File: config.mk
export PLATFORM = ihp-sg13g2
export DESIGN_NAME = conv_window_gen
export DESIGN_NICKNAME = d
export VERILOG_FILES = /design/src/rtl/conv_pkg.sv /design/src/rtl/line_buffer.sv /design/src/rtl/conv_window_gen.sv
export SDC_FILE = /design/constraint.sdc
export NUM_CORES = 1
export LEC_CHECK = 0
export ABC_AREA = 0
export BUFFER_PORTS_ARGS = -buffer_cell sg13g2_buf_2
export CAP_MARGIN = 20
export CORE_MARGIN = 24
export CORE_UTILIZATION = 30
export CTS_CLUSTER_SIZE = 8
export DETAILED_ROUTE_END_ITERATION = 8
export PLACE_DENSITY = 0.59
export RECOVER_POWER = 25
export SLEW_MARGIN = 0
export SYNTH_ARGS = -nofsm -noshare
export SYNTH_HDL_FRONTEND = slang
export SYNTH_HIERARCHICAL = 1
export SYNTH_SLANG_ARGS = --single-unit
File: constraint.sdc
create_clock -name clk -period 3.8 [get_ports clk]
set_input_delay 0.38 -clock clk [delete_from_list [all_inputs] [get_ports clk]]
set_output_delay 0.38 -clock clk [all_outputs]
set_load 0.01 [all_outputs]
File: src/rtl/conv_pkg.sv
// Constants shared by the 3x3 window generator, CWODSP and the stages after it.
package conv_pkg;
  localparam int PIX_W    = 8;
  localparam int WIN_TAPS = 9;
  localparam int RESULT_W = 24;
endpackage

File: src/rtl/line_buffer.sv
// Single-row pixel delay: a circular buffer with one shared read/write pointer.
// The read is asynchronous, so the storage can map onto distributed RAM.
module line_buffer
  import conv_pkg::*;
#(
  parameter int DEPTH = 8
) (
  input  logic             clk,
  input  logic             reset,
  input  logic             en,
  input  logic [PIX_W-1:0] din,
  output logic [PIX_W-1:0] dout
);

  localparam int AW = (DEPTH > 1) ? $clog2(DEPTH) : 1;

  logic [PIX_W-1:0] mem_q [DEPTH];
  logic [AW-1:0]    ptr_q, ptr_d;

  always_comb begin
    ptr_d = ptr_q;
    if (en) ptr_d = (ptr_q == AW'(DEPTH - 1)) ? '0 : ptr_q + AW'(1);
  end

  always_ff @(posedge clk) begin
    if (reset) ptr_q <= '0;
    else       ptr_q <= ptr_d;
  end

  // Contents are never cleared; rows 0..1 of a frame refill them before any window is emitted.
  always_ff @(posedge clk) begin
    if (en) mem_q[ptr_q] <= din;
  end

  // The slot about to be overwritten holds the pixel from exactly DEPTH accepts ago.
  assign dout = mem_q[ptr_q];

endmodule

File: src/rtl/conv_window_gen.sv
// Streaming 3x3 window generator for CWODSP. Optional per-frame window counter
// on port win_cnt is built only when the macro WIN_CNT_EN is defined.
module conv_window_gen
  import conv_pkg::*;
#(
  parameter int IMG_WIDTH  = 8,
  parameter int IMG_HEIGHT = 8
) (
  input  logic             clk,
  input  logic             reset,
  input  logic [PIX_W-1:0] pix_in,
  input  logic             pix_valid,
  output logic [PIX_W-1:0] f11,
  output logic [PIX_W-1:0] f12,
  output logic [PIX_W-1:0] f13,
  output logic [PIX_W-1:0] f21,
  output logic [PIX_W-1:0] f22,
  output logic [PIX_W-1:0] f23,
  output logic [PIX_W-1:0] f31,
  output logic [PIX_W-1:0] f32,
  output logic [PIX_W-1:0] f33,
  output logic             win_valid,
  output logic             frame_done
`ifdef WIN_CNT_EN
  ,
  output logic [15:0]      win_cnt
`endif
);

  localparam int CW = $clog2(IMG_WIDTH);
  localparam int RW = $clog2(IMG_HEIGHT);

  logic [CW-1:0] col_q, col_d;
  logic [RW-1:0] row_q, row_d;
  logic [WIN_TAPS-1:0][PIX_W-1:0] taps_q, taps_d;
  logic win_valid_q, win_valid_d;
  logic frame_done_q, frame_done_d;
  logic last_col, last_row;
  logic buf_en;
  logic [PIX_W-1:0] a_out, b_out;

  // Reset wins over a coincident pixel, so the buffers must not advance either.
  assign buf_en = pix_valid & ~reset;

  line_buffer #(.DEPTH(IMG_WIDTH)) u_buf_a (
    .clk   (clk),
    .reset (reset),
    .en    (buf_en),
    .din   (pix_in),
    .dout  (a_out)
  );

  line_buffer #(.DEPTH(IMG_WIDTH)) u_buf_b (
    .clk   (clk),
    .reset (reset),
    .en    (buf_en),
    .din   (a_out),
    .dout  (b_out)
  );

  assign last_col = (col_q == CW'(IMG_WIDTH - 1));
  assign last_row = (row_q == RW'(IMG_HEIGHT - 1));

  // Tap index 0 is f11, 8 is f33; each row shifts left and takes a new right column.
  always_comb begin
    col_d        = col_q;
    row_d        = row_q;
    taps_d       = taps_q;
    win_valid_d  = 1'b0;
    frame_done_d = 1'b0;
    if (pix_valid) begin
      taps_d[0] = taps_q[1];
      taps_d[1] = taps_q[2];
      taps_d[2] = b_out;
      taps_d[3] = taps_q[4];
      taps_d[4] = taps_q[5];
      taps_d[5] = a_out;
      taps_d[6] = taps_q[7];
      taps_d[7] = taps_q[8];
      taps_d[8] = pix_in;
      win_valid_d  = (row_q >= RW'(2)) && (col_q >= CW'(2));
      frame_done_d = last_col && last_row;
      col_d = last_col ? '0 : col_q + CW'(1);
      if (last_col) row_d = last_row ? '0 : row_q + RW'(1);
    end
  end

  always_ff @(posedge clk) begin
    if (reset) begin
      col_q        <= '0;
      row_q        <= '0;
      taps_q       <= '0;
      win_valid_q  <= 1'b0;
      frame_done_q <= 1'b0;
    end else begin
      col_q        <= col_d;
      row_q        <= row_d;
      taps_q       <= taps_d;
      win_valid_q  <= win_valid_d;
      frame_done_q <= frame_done_d;
    end
  end

  assign f11        = taps_q[0];
  assign f12        = taps_q[1];
  assign f13        = taps_q[2];
  assign f21        = taps_q[3];
  assign f22        = taps_q[4];
  assign f23        = taps_q[5];
  assign f31        = taps_q[6];
  assign f32        = taps_q[7];
  assign f33        = taps_q[8];
  assign win_valid  = win_valid_q;
  assign frame_done = frame_done_q;

`ifdef WIN_CNT_EN
  logic [15:0] win_cnt_q, win_cnt_d;

  // The frame_done cycle shows the final count; it clears on the cycle after.
  always_comb begin
    win_cnt_d = win_cnt_q;
    if (frame_done_q)
      win_cnt_d = '0;
    else if (win_valid_d && (win_cnt_q != 16'hFFFF))
      win_cnt_d = win_cnt_q + 16'd1;
  end

  always_ff @(posedge clk) begin
    if (reset) win_cnt_q <= '0;
    else       win_cnt_q <= win_cnt_d;
  end

  assign win_cnt = win_cnt_q;
`endif

endmodule

==> out/results.ini <==
[status]
outcome = complete, no violations

[cells_and_area]
nets = 1093
layout_common_cells = dfrbpq_1, tiehi, nand2_1
design_area_um2 = 21100
final_cells = 1081
syn_to_final_growth_pct = 20.8
drive_gt1_share_pct = 7.12
num_antenna_cells = 0
fillers = 3554

[cts]
tritoncts = built
cts_max_path_buffers = 3
ctsHoldBuffers = 0
path_clk_slew_ns = 0.03
root_buffer = buf_8
h-tree-depth = 2
postCtsResizedCells = 0
clkSinkCount = 220
cts_made_buffers = 33
insertion_delay_ns = 0.31
post-cts-setup-buffers = 0

[synth]
ys_ff_latch = 220
netlist_area_um2 = 17500
yosysWarningCount = 5
synth.distinct_cells = 27
yosys.area.top_type = dfrbpq_1
seq_area_frac_synth_pct = 61.6
syn_inst = 725
synthFlopType = dfrbpq_1
synth_top_area_share_pct = 61.6
syn_area_per_cell_um2 = 24.1
synthTopCellsByArea = dfrbpq_1, mux2_1, mux4_1, nand2_1, a21oi_1

[grt]
grt.total_usage_pct = 4.75
antenna_found_initial = 0
grt_max_degree = 9
grt_overflow = 0
grt_pass1_wl_um = 46400
grt_pass1_vias = 6624

[critical_path]
critPathKind = flip-flop to flip-flop
crit_fanout = 8
cp-end-kind = flip-flop
ff2ff_path_depth = 5
worst_setup_path_start_kind = flip-flop
cp_cell_sequence = buf_1, mux4_1, mux2_1, buf_1, mux2_1
cp_slowest_stage_delay_ns = 0.37
crit_required_ns = 3.98
cp_slowest_cell = dfrbpq_1
arrival_ns = 1.94

[pwr]
peakVddDrop_uv = 7120
power_frac_comb_pct = 8.2
pwr-share-clk_pct = 31.3
p_switching_mw = 0.962
power_frac_seq_pct = 60.6
cellPowerDensity_nw_per_um2 = 276
internal_power_mw = 4.86
power_leakage_nw = 2380
swShare_pct = 16.5

[sta]
fin_setup_tns_ns = 0
hold_viol = 0
setup_violations = 0
finalWorstSetupSlack_ns = 2.04
slew_headroom_pct = 72.0
finalCritPeriodShare_pct = 46.2
worst_slew_pin_slew_ns = 0.701
fin_crit_ns = 1.76
clock_skew_ns = 0.00625
finalMaxSlewViolations = 0
rsz0062_at_grt = no
fmax_mhz = 570
drv_fanout = 0

[place]
dp_slack_ns = 1.77
dp_hpwl_um = 22400
portBuffers = 84
dp.cells = 1047
dpl_cell_area_um2 = 19800
gp_congestion = 0.516

[floorplanning]
fp.dieH_um = 289
start_util_pct = 30.4
pin_count = 85
n_tap_cell = 0
die_w_um = 289
core_um2 = 57500
die-area_um2 = 83800
rows = 63

[routing]
ant_nets = 0
metal3_length_um = 14100
firstDrtPassIters = 4
wl_metal4_um = 207
drc_errors = 0
routedWlPerCell_um = 28.0
wirelength_metal2_um = 15900
first_iter_violations = 274
routed.top_layer = Metal4
vias = 5951
drt-total-wl_um = 30200
via_per_inst = 5.51

[job]
drv_cap = 0

[min_path]
holdPathStages = 3
min_path_type = primary input to flip-flop

[routing by layer]
layer	vias up	GRT usage, %
Metal1	3237	-
Metal2	2680	11.2
Metal3	34	8.09
Metal4	0	0
Metal5	-	0
[path summary, 6_finish.rpt]
kind | from | end | slack, ns
worst min register to register | f11[6] | f11[6] | 0.30
worst max register to register | flip-flop | u_buf_b/mem_q[5][5] | 2.04
worst min-delay path | pix_in[6] | f33[6] | 0.27
worst max-delay path | flip-flop | u_buf_b/mem_q[5][5] | 2.04
[layout make-up]
| class | instances | area, µm² | share of cell area, % |
|---|---|---|---|
| tie | 220 | 1600 | 7.56 |
| clock inverter | 1 | 10.9 | 0.0515 |
| timing repair buffer | 146 | 1110 | 5.25 |
| clock buffer | 33 | 1390 | 6.57 |
| sequential | 220 | 10800 | 51.0 |
| multi-input combinational | 460 | 6240 | 29.5 |
| inverter | 1 | 5.44 | 0.0258 |
[power by group through the flow]
stage               registers, mW  clock network [mW]  logic [mW]
finish                       3.53                1.82       0.477
global placement             3.55                   0       0.485
global route                 3.55                1.93       0.536
CTS                          3.53                1.85       0.492
floorplan                    3.53                   0       0.345
detailed placement           3.56                   0       0.489
[sequential cells by signal, summed over array words and instances, names as in the netlist, named ones only]
signal,flops
u_buf_a/ptr_q,3
f23,8
u_buf_b/mem_q,64
u_buf_b/ptr_q,3
win_valid,1
f31,8
f21,8
u_buf_a/mem_q,64
f11,8
f33,8
frame_done,1
row_q,3
f32,8
col_q,3
f12,8
f22,8
f13,8
[through the flow]
stage	util, %	hold slack (ns)	power, mW
after floorplan	-	0.296	3.87
final	36.8	0.268	5.83
after detailed placement	34.5	0.295	4.05
after CTS	36.9	0.224	5.87
after global routing	36.8	0.233	6.01
after global placement	34.5	0.290	4.04
[critical path, delay by kind of cell, from the launching register on]
kind                   cells  cell delay (ns)
buffers and inverters      2             0.55
flip-flops                 1             0.37
multiplexers               3             0.71
[Yosys cell counts, types with 3 or more instances]
master	number
nand2_1	148
buf_2	20
dfrbpq_1	220
xor2_1	6
nor2_1	19
buf_1	11
buf_8	4
nand2b_1	4
buf_4	6
mux4_1	32
nor2_2	10
a21oi_1	72
xnor2_1	4
nand3_1	3
tiehi	3
mux2_1	146
[logic make-up (layout without fill, tap and decap cells)]
| kind of cell | after synthesis | in the layout | synth area share, % |
|---|---|---|---|
| buffers and inverters | 42 | 181 | 2.56 |
| AOI/OAI and AO/OA | 72 | 72 | 3.73 |
| muxes | 178 | 178 | 22.1 |
| other | 3 | 220 | 0.124 |
| and+or+nand+nor | 200 | 200 | 9.01 |
| DFF | 220 | 220 | 61.6 |
| xor gates and xnor gates | 10 | 10 | 0.830 |
No activity file was read; power rests on OpenSTA's default activity.
